--- config.mk ---
export PLATFORM = ihp-sg13g2
export DESIGN_NAME = ascon_perm_engine
export DESIGN_NICKNAME = d
export VERILOG_FILES = /design/src/rtl/ascon_pkg.sv /design/src/rtl/ascon_permutation_1p.sv /design/src/rtl/ascon_perm_engine.sv
export SDC_FILE = /design/constraint.sdc
export NUM_CORES = 2
export LEC_CHECK = 0
export BUFFER_PORTS_ARGS = -buffer_cell sg13g2_buf_2
export CAP_MARGIN = 20
export CORE_MARGIN = 20
export CORE_UTILIZATION = 55
export DETAILED_ROUTE_END_ITERATION = 10
export HOLD_SLACK_MARGIN = 0.03
export PLACE_DENSITY = 0.75
export SYNTH_ARGS = -nofsm -noshare
export SYNTH_HDL_FRONTEND = slang
export SYNTH_SLANG_ARGS = --single-unit
--- constraint.sdc ---
create_clock -name clk -period 1.4 [get_ports clk]
set_input_delay 0.21 -clock clk [delete_from_list [all_inputs] [get_ports clk]]
set_output_delay 0.21 -clock clk [all_outputs]
set_load 0.1 [all_outputs]
--- src/rtl/ascon_pkg.sv ---
// Shared definitions for the ASCON permutation engine: round counts, encodings,
// FSM states and the round-constant / rotation helpers.
package ascon_pkg;

   localparam int unsigned ROUNDS_P12 = 12;
   localparam int unsigned ROUNDS_P8  = 8;
   localparam int unsigned ROUNDS_P6  = 6;

   typedef enum logic [1:0] {
      SEL_P12  = 2'b00,
      SEL_P8   = 2'b01,
      SEL_P6   = 2'b10,
      SEL_RSVD = 2'b11
   } rounds_sel_e;

   typedef enum logic [1:0] {
      ST_IDLE = 2'b00,
      ST_RUN  = 2'b01,
      ST_DONE = 2'b10
   } state_e;

   // Five 64-bit words, element 0 is x0.
   typedef logic [4:0][63:0] ascon_state_t;

   // rc(i) = ((15 - i) << 4) | i; for a 4-bit i the high nibble is simply ~i.
   function automatic logic [7:0] rc(input logic [3:0] i);
      return {~i, i};
   endfunction

   function automatic logic [63:0] rotr(input logic [63:0] v, input int unsigned n);
      return (v >> n) | (v << (64 - n));
   endfunction

   // First round index for a job: 12 - n; the reserved encoding runs all 12.
   function automatic logic [3:0] start_idx(input logic [1:0] sel);
      case (sel)
         SEL_P8:  return 4'(ROUNDS_P12 - ROUNDS_P8);
         SEL_P6:  return 4'(ROUNDS_P12 - ROUNDS_P6);
         default: return 4'd0;
      endcase
   endfunction

endpackage

--- src/rtl/ascon_permutation_1p.sv ---
// One combinational ASCON round: constant addition, bitsliced 5-bit S-box and
// linear diffusion layer.
module ascon_permutation_1p
   import ascon_pkg::*;
(
   input  logic [63:0] x0_i,
   input  logic [63:0] x1_i,
   input  logic [63:0] x2_i,
   input  logic [63:0] x3_i,
   input  logic [63:0] x4_i,
   input  logic [7:0]  rc_i,
   output logic [63:0] x0_o,
   output logic [63:0] x1_o,
   output logic [63:0] x2_o,
   output logic [63:0] x3_o,
   output logic [63:0] x4_o
);

   logic [63:0] a0, a1, a2, a3, a4;
   logic [63:0] b0, b1, b2, b3, b4;
   logic [63:0] s0, s1, s2, s3, s4;

   assign a0 = x0_i ^ x4_i;
   assign a1 = x1_i;
   assign a2 = x2_i ^ {56'd0, rc_i} ^ x1_i;
   assign a3 = x3_i;
   assign a4 = x4_i ^ x3_i;

   // Chi-like core of the S-box.
   assign b0 = a0 ^ (~a1 & a2);
   assign b1 = a1 ^ (~a2 & a3);
   assign b2 = a2 ^ (~a3 & a4);
   assign b3 = a3 ^ (~a4 & a0);
   assign b4 = a4 ^ (~a0 & a1);

   assign s0 = b0 ^ b4;
   assign s1 = b1 ^ b0;
   assign s2 = ~b2;
   assign s3 = b3 ^ b2;
   assign s4 = b4;

   assign x0_o = s0 ^ rotr(s0, 19) ^ rotr(s0, 28);
   assign x1_o = s1 ^ rotr(s1, 61) ^ rotr(s1, 39);
   assign x2_o = s2 ^ rotr(s2, 1)  ^ rotr(s2, 6);
   assign x3_o = s3 ^ rotr(s3, 10) ^ rotr(s3, 17);
   assign x4_o = s4 ^ rotr(s4, 7)  ^ rotr(s4, 41);

endmodule

--- src/rtl/ascon_perm_engine.sv ---
// Iterative ASCON permutation engine (p12/p8/p6) with valid/ready handshakes,
// applying ROUNDS_PER_CYCLE chained rounds per clock.
module ascon_perm_engine
   import ascon_pkg::*;
#(
   parameter int unsigned ROUNDS_PER_CYCLE = 1
) (
   input  logic        clk,
   input  logic        rst,
   input  logic        in_valid,
   output logic        in_ready,
   input  logic [1:0]  rounds_sel,
   input  logic [63:0] x0_i,
   input  logic [63:0] x1_i,
   input  logic [63:0] x2_i,
   input  logic [63:0] x3_i,
   input  logic [63:0] x4_i,
   output logic        out_valid,
   input  logic        out_ready,
   output logic [63:0] x0_o,
   output logic [63:0] x1_o,
   output logic [63:0] x2_o,
   output logic [63:0] x3_o,
   output logic [63:0] x4_o,
   output logic        busy
);

   localparam logic [3:0] LAST_START = 4'(ROUNDS_P12 - ROUNDS_PER_CYCLE);

   state_e       state_q, state_d;
   logic [3:0]   idx_q, idx_d;
   ascon_state_t st_q, st_d;

   ascon_state_t chain [ROUNDS_PER_CYCLE + 1];

   assign chain[0] = st_q;

   for (genvar g = 0; g < ROUNDS_PER_CYCLE; g++) begin : g_round
      ascon_permutation_1p u_round (
         .x0_i (chain[g][0]),
         .x1_i (chain[g][1]),
         .x2_i (chain[g][2]),
         .x3_i (chain[g][3]),
         .x4_i (chain[g][4]),
         .rc_i (rc(4'(idx_q + 4'(g)))),
         .x0_o (chain[g+1][0]),
         .x1_o (chain[g+1][1]),
         .x2_o (chain[g+1][2]),
         .x3_o (chain[g+1][3]),
         .x4_o (chain[g+1][4])
      );
   end

   // NOTE: every _d gets its hold value first, so no path can infer a latch.
   always_comb begin
      state_d = state_q;
      idx_d   = idx_q;
      st_d    = st_q;
      case (state_q)
         ST_IDLE: begin
            if (in_valid) begin
               st_d    = {x4_i, x3_i, x2_i, x1_i, x0_i};
               idx_d   = start_idx(rounds_sel);
               state_d = ST_RUN;
            end
         end
         ST_RUN: begin
            st_d  = chain[ROUNDS_PER_CYCLE];
            idx_d = idx_q + 4'(ROUNDS_PER_CYCLE);
            if (idx_q >= LAST_START) begin
               state_d = ST_DONE;
            end
         end
         ST_DONE: begin
            if (out_ready) begin
               state_d = ST_IDLE;
            end
         end
         default: state_d = ST_IDLE;
      endcase
   end

   // NOTE: the state words are reset as well, so an aborted job leaves no data
   // on x*_o.
   always_ff @(posedge clk) begin
      if (rst) begin
         state_q <= ST_IDLE;
         idx_q   <= 4'd0;
         st_q    <= '0;
      end else begin
         state_q <= state_d;
         idx_q   <= idx_d;
         st_q    <= st_d;
      end
   end

   assign in_ready  = (state_q == ST_IDLE);
   assign out_valid = (state_q == ST_DONE);
   assign busy      = (state_q == ST_RUN) || (state_q == ST_DONE);

   assign x0_o = st_q[0];
   assign x1_o = st_q[1];
   assign x2_o = st_q[2];
   assign x3_o = st_q[3];
   assign x4_o = st_q[4];

endmodule

--- ihp-sg13g2_excerpts/config.mk ---
# From ihp-sg13g2/config.mk (excerpt)
# A value set with ?= is a default, which the design's own settings replace.
export DONT_USE_CELLS += \
sg13g2_lgcp_1 \
sg13g2_sighold \
sg13g2_slgcp_1 \
sg13g2_dfrbp_2
export CORE_MARGIN ?= 17.5
export PLACE_DENSITY ?= 0.65
export MIN_ROUTING_LAYER    ?= Metal2
export MAX_ROUTING_LAYER    ?= Metal5
--- ihp-sg13g2_excerpts/tech.lef ---
# From ihp-sg13g2/lef/sg13g2_tech.lef (excerpt)
LAYER Metal1
  TYPE ROUTING ;
  DIRECTION HORIZONTAL ;
  PITCH 0.42 ;
  WIDTH 0.16 ;
END Metal1
LAYER Metal2
  TYPE ROUTING ;
  DIRECTION VERTICAL ;
  PITCH 0.48 ;
  WIDTH 0.20 ;
END Metal2
LAYER Metal3
  TYPE ROUTING ;
  DIRECTION HORIZONTAL ;
  PITCH 0.42 ;
  WIDTH 0.20 ;
END Metal3
LAYER Metal4
  TYPE ROUTING ;
  DIRECTION VERTICAL ;
  PITCH 0.48 ;
  WIDTH 0.20 ;
END Metal4
LAYER Metal5
  TYPE ROUTING ;
  DIRECTION HORIZONTAL ;
  PITCH 0.42 ;
  WIDTH 0.20 ;
END Metal5
# From ihp-sg13g2/lef/sg13g2_stdcell.lef (excerpt)
SITE CoreSite
  CLASS CORE ;
  SIZE 0.48 BY 3.78 ;
END CoreSite
--- ihp-sg13g2_excerpts/setRC.tcl ---
# From ihp-sg13g2/setRC.tcl (excerpt)
# kohm/um and pF/um, for estimates until the routed wires are extracted.
set_layer_rc -layer Metal2 -resistance 2.53519E-03 -capacitance 1.69121E-04
set_layer_rc -layer Metal3 -resistance 1.54329E-03 -capacitance 1.82832E-04
set_layer_rc -layer Metal4 -resistance 6.31424E-04 -capacitance 1.66454E-04
set_layer_rc -layer Metal5 -resistance 6.84051E-04 -capacitance 8.57431E-05
set_wire_rc -signal -resistance 2.07259E-03 -capacitance 1.73072E-04
set_wire_rc -clock -resistance 2.48603E-03 -capacitance 1.44812E-04
--- ihp-sg13g2_excerpts/cells.lib ---
/* An excerpt, not the whole library; the values are those that the flow read. It holds, for a
   selection of cell families, the type with the most instances after synthesis. It also covers part
   of the worst setup path after synthesis. Some of that path's arcs have their delay table, in
   full. The other tables are samples, cut to their first index points. Everything else is left out.
   */
/* ihp-sg13g2/lib/sg13g2_stdcell_typ_1p20V_25C.lib */
library (sg13g2_stdcell_typ_1p20V_25C) {
  delay_model : table_lookup;
  capacitive_load_unit (1,pf);
  leakage_power_unit : "1pW";
  time_unit : "1ns";
  voltage_unit : "1V";
  nom_temperature : 25;
  nom_voltage : 1.2;
  operating_conditions (sg13g2_stdcell_typ_1p20V_25C) {
    process : 1;
    temperature : 25;
    voltage : 1.2;
  }
  power_lut_template (POWER_7x7ds1) {
    variable_1 : input_transition_time;
    variable_2 : total_output_net_capacitance;
  }
  lu_table_template (TIMING_DELAY_7x7ds1) {
    variable_1 : input_net_transition;
    variable_2 : total_output_net_capacitance;
  }
  cell (sg13g2_a21oi_1) {
    area : 9.072;
    cell_leakage_power : 114.477;
    pin (Y) {
      direction : "output";
      function : "!((A1*A2)+B1)";
      max_capacitance : 0.3;
    }
    pin (A1) {
      direction : "input";
      capacitance : 0.00301392;
      rise_capacitance : 0.00298592;
      fall_capacitance : 0.00304192;
    }
    pin (A2) {
      direction : "input";
      capacitance : 0.00304949;
      rise_capacitance : 0.00309582;
      fall_capacitance : 0.00300316;
    }
    pin (B1) {
      direction : "input";
      capacitance : 0.00287829;
      rise_capacitance : 0.0029488;
      fall_capacitance : 0.00280779;
    }
  }
  cell (sg13g2_buf_1) {
    area : 7.2576;
    cell_leakage_power : 110.317;
    pin (X) {
      direction : "output";
      function : "A";
      max_capacitance : 0.3;
    }
    pin (A) {
      direction : "input";
      capacitance : 0.00226339;
      rise_capacitance : 0.00229273;
      fall_capacitance : 0.00223405;
    }
  }
  cell (sg13g2_buf_4) {
    area : 14.5152;
    pin (X) {
      direction : "output";
      function : "A";
      max_capacitance : 1.2;
      timing () {
        related_pin : "A";
        timing_sense : positive_unate;
        timing_type : combinational;
        cell_fall (TIMING_DELAY_7x7ds1) {
          index_1 ("0.0186, 0.0966, 0.174, 0.3294, 0.6408, 1.263, 2.5074");
          index_2 ("0.001, 0.0936, 0.156, 0.2592, 0.432, 0.72, 1.2");
          values ( \
            "0.0624446, 0.126646, 0.162059, 0.219971, 0.3164, 0.47678, 0.744084", \
            "0.0998451, 0.165055, 0.200625, 0.258456, 0.354944, 0.515315, 0.782426", \
            "0.124525, 0.191821, 0.227359, 0.285247, 0.381483, 0.541902, 0.809068", \
            "0.159644, 0.231784, 0.267445, 0.325087, 0.421314, 0.581694, 0.848629", \
            "0.206049, 0.287523, 0.324136, 0.381138, 0.476863, 0.636349, 0.903047", \
            "0.260422, 0.356317, 0.393672, 0.451581, 0.546171, 0.704788, 0.970741", \
            "0.316414, 0.433542, 0.476436, 0.536923, 0.632485, 0.792146, 1.05667" \
          );
        }
      }
    }
    pin (A) {
      direction : "input";
      capacitance : 0.00370215;
      rise_capacitance : 0.0038592;
      fall_capacitance : 0.00354511;
    }
  }
  cell (sg13g2_nand2_1) {
    area : 7.2576;
    cell_leakage_power : 81.2456;
    pin (Y) {
      direction : "output";
      function : "!(A*B)";
      max_capacitance : 0.3;
      internal_power () {
        related_pin : "B";
        rise_power (POWER_7x7ds1) {
          index_1 ("0.0186, 0.0966, 0.174");
          index_2 ("0.001, 0.0234, 0.039");
          values ( \
            "0.00191815, 0.00206323, 0.00203896", \
            "0.00176814, 0.00192937, 0.00193448", \
            "0.00188254, 0.00186873, 0.00190522" \
          );
        }
      }
    }
    pin (A) {
      direction : "input";
      capacitance : 0.00288593;
      rise_capacitance : 0.00292764;
      fall_capacitance : 0.00284422;
    }
    pin (B) {
      direction : "input";
      capacitance : 0.00297812;
      rise_capacitance : 0.00309603;
      fall_capacitance : 0.0028602;
    }
  }
  cell (sg13g2_nand2b_1) {
    area : 9.072;
    pin (Y) {
      direction : "output";
      function : "!(!A_N*B)";
      max_capacitance : 0.3;
      timing () {
        related_pin : "A_N";
        timing_sense : positive_unate;
        timing_type : combinational;
        cell_rise (TIMING_DELAY_7x7ds1) {
          index_1 ("0.0186, 0.0966, 0.174, 0.3294, 0.6408, 1.263, 2.5074");
          index_2 ("0.001, 0.0234, 0.039, 0.0648, 0.108, 0.18, 0.3");
          values ( \
            "0.0520899, 0.117563, 0.161084, 0.23316, 0.35317, 0.5536, 0.887144", \
            "0.0854411, 0.151485, 0.195193, 0.267197, 0.387421, 0.587662, 0.921631", \
            "0.106475, 0.173123, 0.216762, 0.288729, 0.409, 0.609352, 0.943071", \
            "0.136113, 0.205001, 0.248552, 0.320037, 0.440378, 0.640785, 0.97438", \
            "0.176159, 0.251246, 0.294552, 0.365985, 0.48575, 0.68581, 1.01954", \
            "0.230913, 0.318409, 0.361631, 0.432675, 0.552261, 0.75204, 1.08467", \
            "0.301708, 0.409804, 0.456663, 0.529058, 0.649462, 0.848381, 1.18183" \
          );
        }
      }
    }
    pin (A_N) {
      direction : "input";
      capacitance : 0.00224218;
      rise_capacitance : 0.0022721;
      fall_capacitance : 0.00221226;
    }
    pin (B) {
      direction : "input";
      capacitance : 0.00302537;
      rise_capacitance : 0.00314371;
      fall_capacitance : 0.00290704;
    }
  }
  cell (sg13g2_nor2b_1) {
    area : 9.072;
    pin (Y) {
      direction : "output";
      function : "!(A+!B_N)";
      max_capacitance : 0.3;
      timing () {
        related_pin : "A";
        timing_sense : negative_unate;
        timing_type : combinational;
        cell_rise (TIMING_DELAY_7x7ds1) {
          index_1 ("0.0186, 0.0966, 0.174, 0.3294, 0.6408, 1.263, 2.5074");
          index_2 ("0.001, 0.0234, 0.039, 0.0648, 0.108, 0.18, 0.3");
          values ( \
            "0.035322, 0.168088, 0.258256, 0.406608, 0.655046, 1.06863, 1.75833", \
            "0.0582541, 0.20336, 0.293643, 0.442558, 0.691437, 1.1055, 1.79641", \
            "0.0706163, 0.236802, 0.328509, 0.477004, 0.725775, 1.13966, 1.83025", \
            "0.0874777, 0.29499, 0.396034, 0.549591, 0.798989, 1.21307, 1.90281", \
            "0.110197, 0.382883, 0.507566, 0.682776, 0.945476, 1.363, 2.05223", \
            "0.139934, 0.503086, 0.664438, 0.88547, 1.19399, 1.64713, 2.34657", \
            "0.178388, 0.659803, 0.878622, 1.17002, 1.56731, 2.11396, 2.89765" \
          );
        }
      }
    }
    pin (A) {
      direction : "input";
      capacitance : 0.00292348;
      rise_capacitance : 0.00299738;
      fall_capacitance : 0.00284958;
    }
    pin (B_N) {
      direction : "input";
      capacitance : 0.00226593;
      rise_capacitance : 0.00229613;
      fall_capacitance : 0.00223574;
    }
  }
  cell (sg13g2_xnor2_1) {
    area : 14.5152;
    cell_leakage_power : 194.767;
    pin (Y) {
      direction : "output";
      function : "!(A^B)";
      max_capacitance : 0.3;
      internal_power () {
        related_pin : "B";
        rise_power (POWER_7x7ds1) {
          index_1 ("0.0186, 0.0966");
          index_2 ("0.001, 0.0234");
          values ( \
            "0.00795466, 0.0079216", \
            "0.00761747, 0.00777512" \
          );
        }
      }
    }
    pin (A) {
      direction : "input";
      capacitance : 0.00562179;
      rise_capacitance : 0.00565498;
      fall_capacitance : 0.0055886;
    }
    pin (B) {
      direction : "input";
      capacitance : 0.00508831;
      rise_capacitance : 0.00510961;
      fall_capacitance : 0.00506701;
    }
  }
}
=== After elaboration in Yosys (flattened, before gate mapping) ===
Index checks and enable logic that the tools add are counted.

* Register bits after elaboration: 326
* Input bits: 326
* Output and inout bits: 323
* Word-level logic and storage cells: 74

* Add/subtract/negate cells: 1
* Magnitude comparators: 1
* Eq/ne operators: 7
* Mux-type cells: 9
* Bitwise gates (word level): 44
* Reduce and logical (&&, ||, !) cells: 5

{| class="wikitable"
|+ Operators with widths
! operator !! count
|-
| $xor 64x64->64 || 21
|-
| $pmux 320 s2 || 1
|-
| $not 64->64 || 6
|-
| $and 64x64->64 || 5
|-
| $mux 320 || 1
|-
| $or 23x64->64 || 1
|-
| $or 25x64->64 || 1
|-
| $or 3x64->64 || 1
|-
| $or 36x64->64 || 1
|-
| $or 45x64->64 || 1
|-
| $or 47x64->64 || 1
|-
| $or 54x64->64 || 1
|-
| $or 57x64->64 || 1
|-
| $or 58x64->64 || 1
|-
| $or 63x64->64 || 1
|-
| $xor 64x8->64 || 1
|-
| $pmux 4 s2 || 1
|-
| $mux 2 || 3
|-
| $pmux 2 s3 || 1
|-
| $pmux 3 s2 || 1
|-
| $add 4x1->4 const B || 1
|-
| $eq 2x1->1 const B || 2
|-
| $eq 2x2->1 const B || 2
|-
| $ge 4x4->1 const B || 1
|-
| other kinds (9) || 10
|}

=== Depth between registers and ports, before layout ===
* Depth after elaboration: 11
* Gate-level depth with buffers: 9
* Gate-level depth less buffers: 7

=== By module ===
A second synthesis with hierarchy kept.

* Cells, all modules: 4,236
* Area, all modules: 60,250.7 um2

{| class="wikitable"
|+ By module, submodules not included
! module !! times used !! cells each !! area an instance (um2) !! sequential area each (um2)
|-
| ascon_perm_engine || 1 || 2,121 || 35,500.5 || 15,970.3
|-
| ascon_permutation_1p || 1 || 2,115 || 24,750.2 || 0.0
|}

=== Worst setup path after synthesis ===
No wires, ideal clock.

* Path kind: register to output
* Start: register state_q[0]
* End: output busy
* Arrival time: 1.724 ns
* Required time: 1.190 ns
* Setup slack: -0.534 ns
* Stages on the path, launching flop included: 7
* Buffers on the path: 4
* Path through: dfrbpq_1 -> buf_4 -> buf_1 -> buf_2 -> buf_1 -> nor2b_1 -> nand2b_1

* Longest elaborated chain between the ends: 2
* Elaborated cells on any way between the ends: 3
* Those cells by class: eq/ne (2); reduce/logical (1)

{| class="wikitable"
|+ RTL lines
! element !! line !! source
|-
| from (decl) || ascon_perm_engine.sv:30 || <nowiki>state_e state_q, state_d;</nowiki>
|-
| from (signal assigned) || ascon_perm_engine.sv:91 || <nowiki>state_q <= state_d;</nowiki>
|-
| $eq 2x2->1 || - ||
|-
| named net out_valid || ascon_perm_engine.sv:18 || <nowiki>output logic out_valid,</nowiki>
|-
| $logic_or 1x1->1 || ascon_perm_engine.sv:99 || <nowiki>assign busy = (state_q == ST_RUN) || (state_q == ST_DONE);</nowiki>
|-
| to (decl) || ascon_perm_engine.sv:25 || <nowiki>output logic busy</nowiki>
|}

The timed path passes the listed nets, and every way through them passes these cells.

=== Worst setup path after layout ===
* Start: register st_q (netlist bit x1_o[10])
* End: register st_q (netlist bit x1_o[13])

* Longest elaborated chain between the ends: 9
* Elaborated cells on any way between the ends: 12
* Those cells by class: mux (1); bitwise (11)

{| class="wikitable"
|+ RTL lines
! element !! line !! source
|-
| from (decl) || ascon_perm_engine.sv:32 || <nowiki>ascon_state_t st_q, st_d;</nowiki>
|-
| from (signal assigned) || ascon_perm_engine.sv:93 || <nowiki>st_q <= st_d;</nowiki>
|-
| $xor 64x64->64 || ascon_permutation_1p.sv:25 || <nowiki>assign a2 = x2_i ^ {56'd0, rc_i} ^ x1_i;</nowiki>
|-
| $not 64->64 || ascon_permutation_1p.sv:31 || <nowiki>assign b1 = a1 ^ (~a2 & a3);</nowiki>
|-
| $and 64x64->64 || ascon_permutation_1p.sv:31 ||
|-
| $xor 64x64->64 || ascon_permutation_1p.sv:31 ||
|-
| $xor 64x64->64 * || ascon_permutation_1p.sv:37 || <nowiki>assign s1 = b1 ^ b0;</nowiki>
|-
| $or 3x64->64 * || ascon_pkg.sv:31 || <nowiki>return (v >> n) | (v << (64 - n));</nowiki>
|-
| $xor 64x64->64 * (2 in a row) || ascon_permutation_1p.sv:43 || <nowiki>assign x1_o = s1 ^ rotr(s1, 61) ^ rotr(s1, 39);</nowiki>
|-
| $pmux 320 s2 * || ascon_perm_engine.sv:59 || <nowiki>case (state_q)</nowiki>
|}

Mark *: on every way between the ends. The rest lies on a longest branch, timed or not.
A chain may end at the register's enable or synchronous reset.

=== Use of the excerpt's cells after synthesis ===
{| class="wikitable"
|+ Instances and area
! library cell !! count !! total area (um2)
|-
| xnor2_1 || 869 || 12,613.7
|-
| nand2_1 || 440 || 3,193.3
|-
| buf_1 || 349 || 2,532.9
|-
| a21oi_1 || 331 || 3,002.8
|-
| nor2b_1 || 131 || 1,188.4
|-
| nand2b_1 || 11 || 99.8
|-
| buf_4 || 5 || 72.6
|-
| types not in the excerpt (26) || 1,875 || 33,258.7
|-
| total || 4,011 || 55,962.3
|}

=== Worst setup path after synthesis, arc by arc ===
No wires, ideal clock.

* Path kind: register to output
* Launch clock arrival: 0.0000 ns

{| class="wikitable"
|+ Arc by arc
! library cell !! arc !! edge in and out !! input slew (ns) !! fanout !! load capacitance (pF) !! cell delay (ns) !! arrival at the output (ns)
|-
| dfrbpq_1 || CLK to Q || rise to fall || 0.0000 || 1 || 0.0036 || 0.1515 || 0.1515
|-
| buf_4 || A to X || fall to fall || 0.0218 || 6 || 0.0149 || 0.0736 || 0.2252
|-
| buf_1 || A to X || fall to fall || 0.0266 || 7 || 0.0163 || 0.0939 || 0.3191
|-
| buf_2 || A to X || fall to fall || 0.0592 || 7 || 0.0156 || 0.0998 || 0.4189
|-
| buf_1 || A to X || fall to fall || 0.0380 || 10 || 0.0324 || 0.1365 || 0.5554
|-
| nor2b_1 || A to Y || fall to rise || 0.1066 || 3 || 0.1054 || 0.6810 || 1.2364
|-
| nand2b_1 || A_N to Y || rise to rise || 0.8668 || 1 || 0.1000 || 0.4878 || 1.7242
|}

* Arrival time: 1.7242 ns
* Required time: 1.1900 ns
* Setup slack: -0.5342 ns

==> metrics.yaml <==
critPathKind: "reg -> reg"
syn_inst: 4011
grt_start_max_net_pins: 9
fp.coreArea_mm2: 0.100
cts-root-buf: "buf_16"
status: "complete, but fails checks"
worst_slack_ns: -0.295
slew-limit-headroom_pct: 86.1
clock-sinks: 326
yosysSeqAreaShare_pct: 28.5
period_needed_ns: 1.70
fmax_mhz: 590
drc: 0
wl_per_cell_um: 39.6
cp_top_family: "XOR/XNOR gates"
tightest_slew_ns: 0.350
start_util_pct: 56.0
nNetsFinal: 6190
die_h_um: 359
drv_slew: 0
port_buffers: 648
cp-end-kind: "flop"
use_metal4_pct: 4.49
synth-seq-cells: 326
ys_types: 33
fp.dieW_um: 359
final_common_cell: "buf_2"
grt_setup_unrepaired: "true"
final-hold-violation-count: 0
cap_violations: 0
dpl.hpwl_um: 183000
grt_pass1_vias: 33500
critPathLaunchType: "flop"
clock_latency_ns: 0.30
cts_buffers: 50
use_metal3_pct: 36.5
grt.total_usage_pct: 21.1
holdBufCountCts: 0
diodes: 0
busiest_layer: "Metal2"
layout_common_cells: "973 x buf_2, 869 x xnor2_1, 749 x buf_1"
slowest_stage: "xor2_1"
postRouteAntennaNets: 0
drive_gt1_share_pct: 30.5
dr.first_iter.drc_count: 4586
viasPerCell: 6.42
dieArea_mm2: 0.129
drv_fanout: 0
violations: "setup timing"
crit_fanout: 3
critPathRequiredTime_ns: 1.57
clk_pin_slew_ns: 0.03
cp_num_buf_inv: 2
cp.arrival_ns: 1.86
grt_pass1_wl_um: 292000
timing.rr.start: "x1_o[10]"
yosysWarnings: 1
min_from: "x0_i[34]"
syn_avg_cell_area_um2: 14.0
synthToLayoutAreaGrowth_pct: 39.6
clk_path_buf_depth: 3
dr.pass1.iters: 6
routed_wl_um: 232000
use_metal2_pct: 42.9
skew_ns: 0.0100
fin_setup_tns_ns: -9.15
grt_overflow: 0
fin_crit_sh_pct: 121
dr_total_vias: 37700
cts_tree: "done"
row_count: 83
hold_slack_ns: 0.157
worstSetupStartpoint: "x1_o[10]"
setup_violations: 137
gp_congestion: 0.719
cts_max_level: 3
path_cells: "buf_8, and2_1, a21oi_2, xnor2_1, buf_4, xor2_1, xnor2_1, a21o_1, a21oi_2"
nWellTaps: 0
io-pin-count: 649
antenna_found_initial: 0
cp_slowest_stage_delay_ns: 0.27
netlist_area_mm2: 0.0560
hp-class: "in -> reg"
Yosys cell counts:
master | n | area [µm²]
a21oi_1 | 331 | 3000
xnor2_1 | 869 | 12600
nand2_2 | 5 | 54.4
nand3b_1 | 1 | 12.7
nand2_1 | 440 | 3190
tiehi | 1 | 7.26
a21oi_2 | 5 | 72.6
and2_1 | 59 | 535
buf_1 | 349 | 2530
xor2_1 | 197 | 2860
a221oi_1 | 77 | 1120
mux2_1 | 153 | 2780
or2_1 | 96 | 871
nand2b_1 | 11 | 99.8
and3_1 | 3 | 38.1
nor2_1 | 149 | 1080
or3_1 | 3 | 38.1
nor3_1 | 128 | 1160
buf_2 | 146 | 1320
nand4_1 | 2 | 21.8
inv_1 | 63 | 343
dfrbpq_1 | 326 | 16000
buf_16 | 9 | 408
inv_8 | 1 | 18.1
buf_4 | 5 | 72.6
nor2_2 | 3 | 32.7
buf_8 | 3 | 70.8
a22oi_1 | 29 | 315
a21o_1 | 97 | 1230
o21ai_1 | 251 | 2280
nor2b_2 | 1 | 12.7
nor2b_1 | 131 | 1190
nand3_1 | 67 | 608
sequential cells by signal (all words and copies together), names as in the netlist:
signal and count:
idx_q 4, state_q 2, x0_o 64, x1_o 64, x2_o 64, x3_o 64
x4_o 64
metrics by stage:
step                area (µm²)  instances  util [%]  setup WS [ns]
floorplan                59000       4336         -        -0.0897
global placement         70000       5440      70.1         -0.271
detailed placement       70100       5441      70.1         -0.238
CTS                      74700       5648      74.7         -0.111
global route             78100       5870      78.1         -0.292
finish                   78100       5870      78.1         -0.295
path summary, 6_finish.rpt:
path,end,slack [ns],cells after the start
worst max-delay path,x1_o[13],-0.30,9
worst min-delay path,x0_o[34],0.16,3
worst min register to register,x4_o[19],0.33,2
worst max register to register,x1_o[13],-0.30,9
worst min-delay path, delay by kind of cell:
kind | cells | cell delay (ns)
buffers and inverters | 1 | 0.06
AO/OA/AOI/OAI | 2 | 0.15
repair_timing:
item | 4_1_cts | 5_1_grt
endpoints found under the hold margin | 0 | 0
pin swaps | 165 | 398
endpoints found under the setup margin | 168 | 255
resized for setup | 77 | 296
setup buffers | 155 | 231
cells by family after synthesis:
kind of cell / count (synthesis) / share of synthesized area [%]
xor gates and xnor gates: 1066 / 27.6
other: 1 / 0.0130
and+or+nand+nor: 1099 / 16.0
buffers and inverters: 576 / 8.52
AOI/OAI and AO/OA: 790 / 14.3
DFF: 326 / 28.5
muxes: 153 / 4.96
per-layer routing:
layer | routed length, µm | vias up
Metal5 | 5700 | -
Metal2 | 87200 | 17300
Metal4 | 33700 | 360
Metal1 | - | 16600
Metal3 | 106000 | 3390
layout make-up:
cell class | count | area [µm²]
Fill cell | 3871 | 21900
Tie cell | 326 | 2370
Sequential cell | 326 | 16600
Clock buffer | 57 | 2590
Clock inverter | 1 | 7.26
Multi-Input combinational cell | 3108 | 36000
Inverter | 64 | 374
Timing Repair Buffer | 1988 | 20300
Power is not shown: default switching activity piles up to over one toggle a cycle in this logic, so the estimate is an artifact.
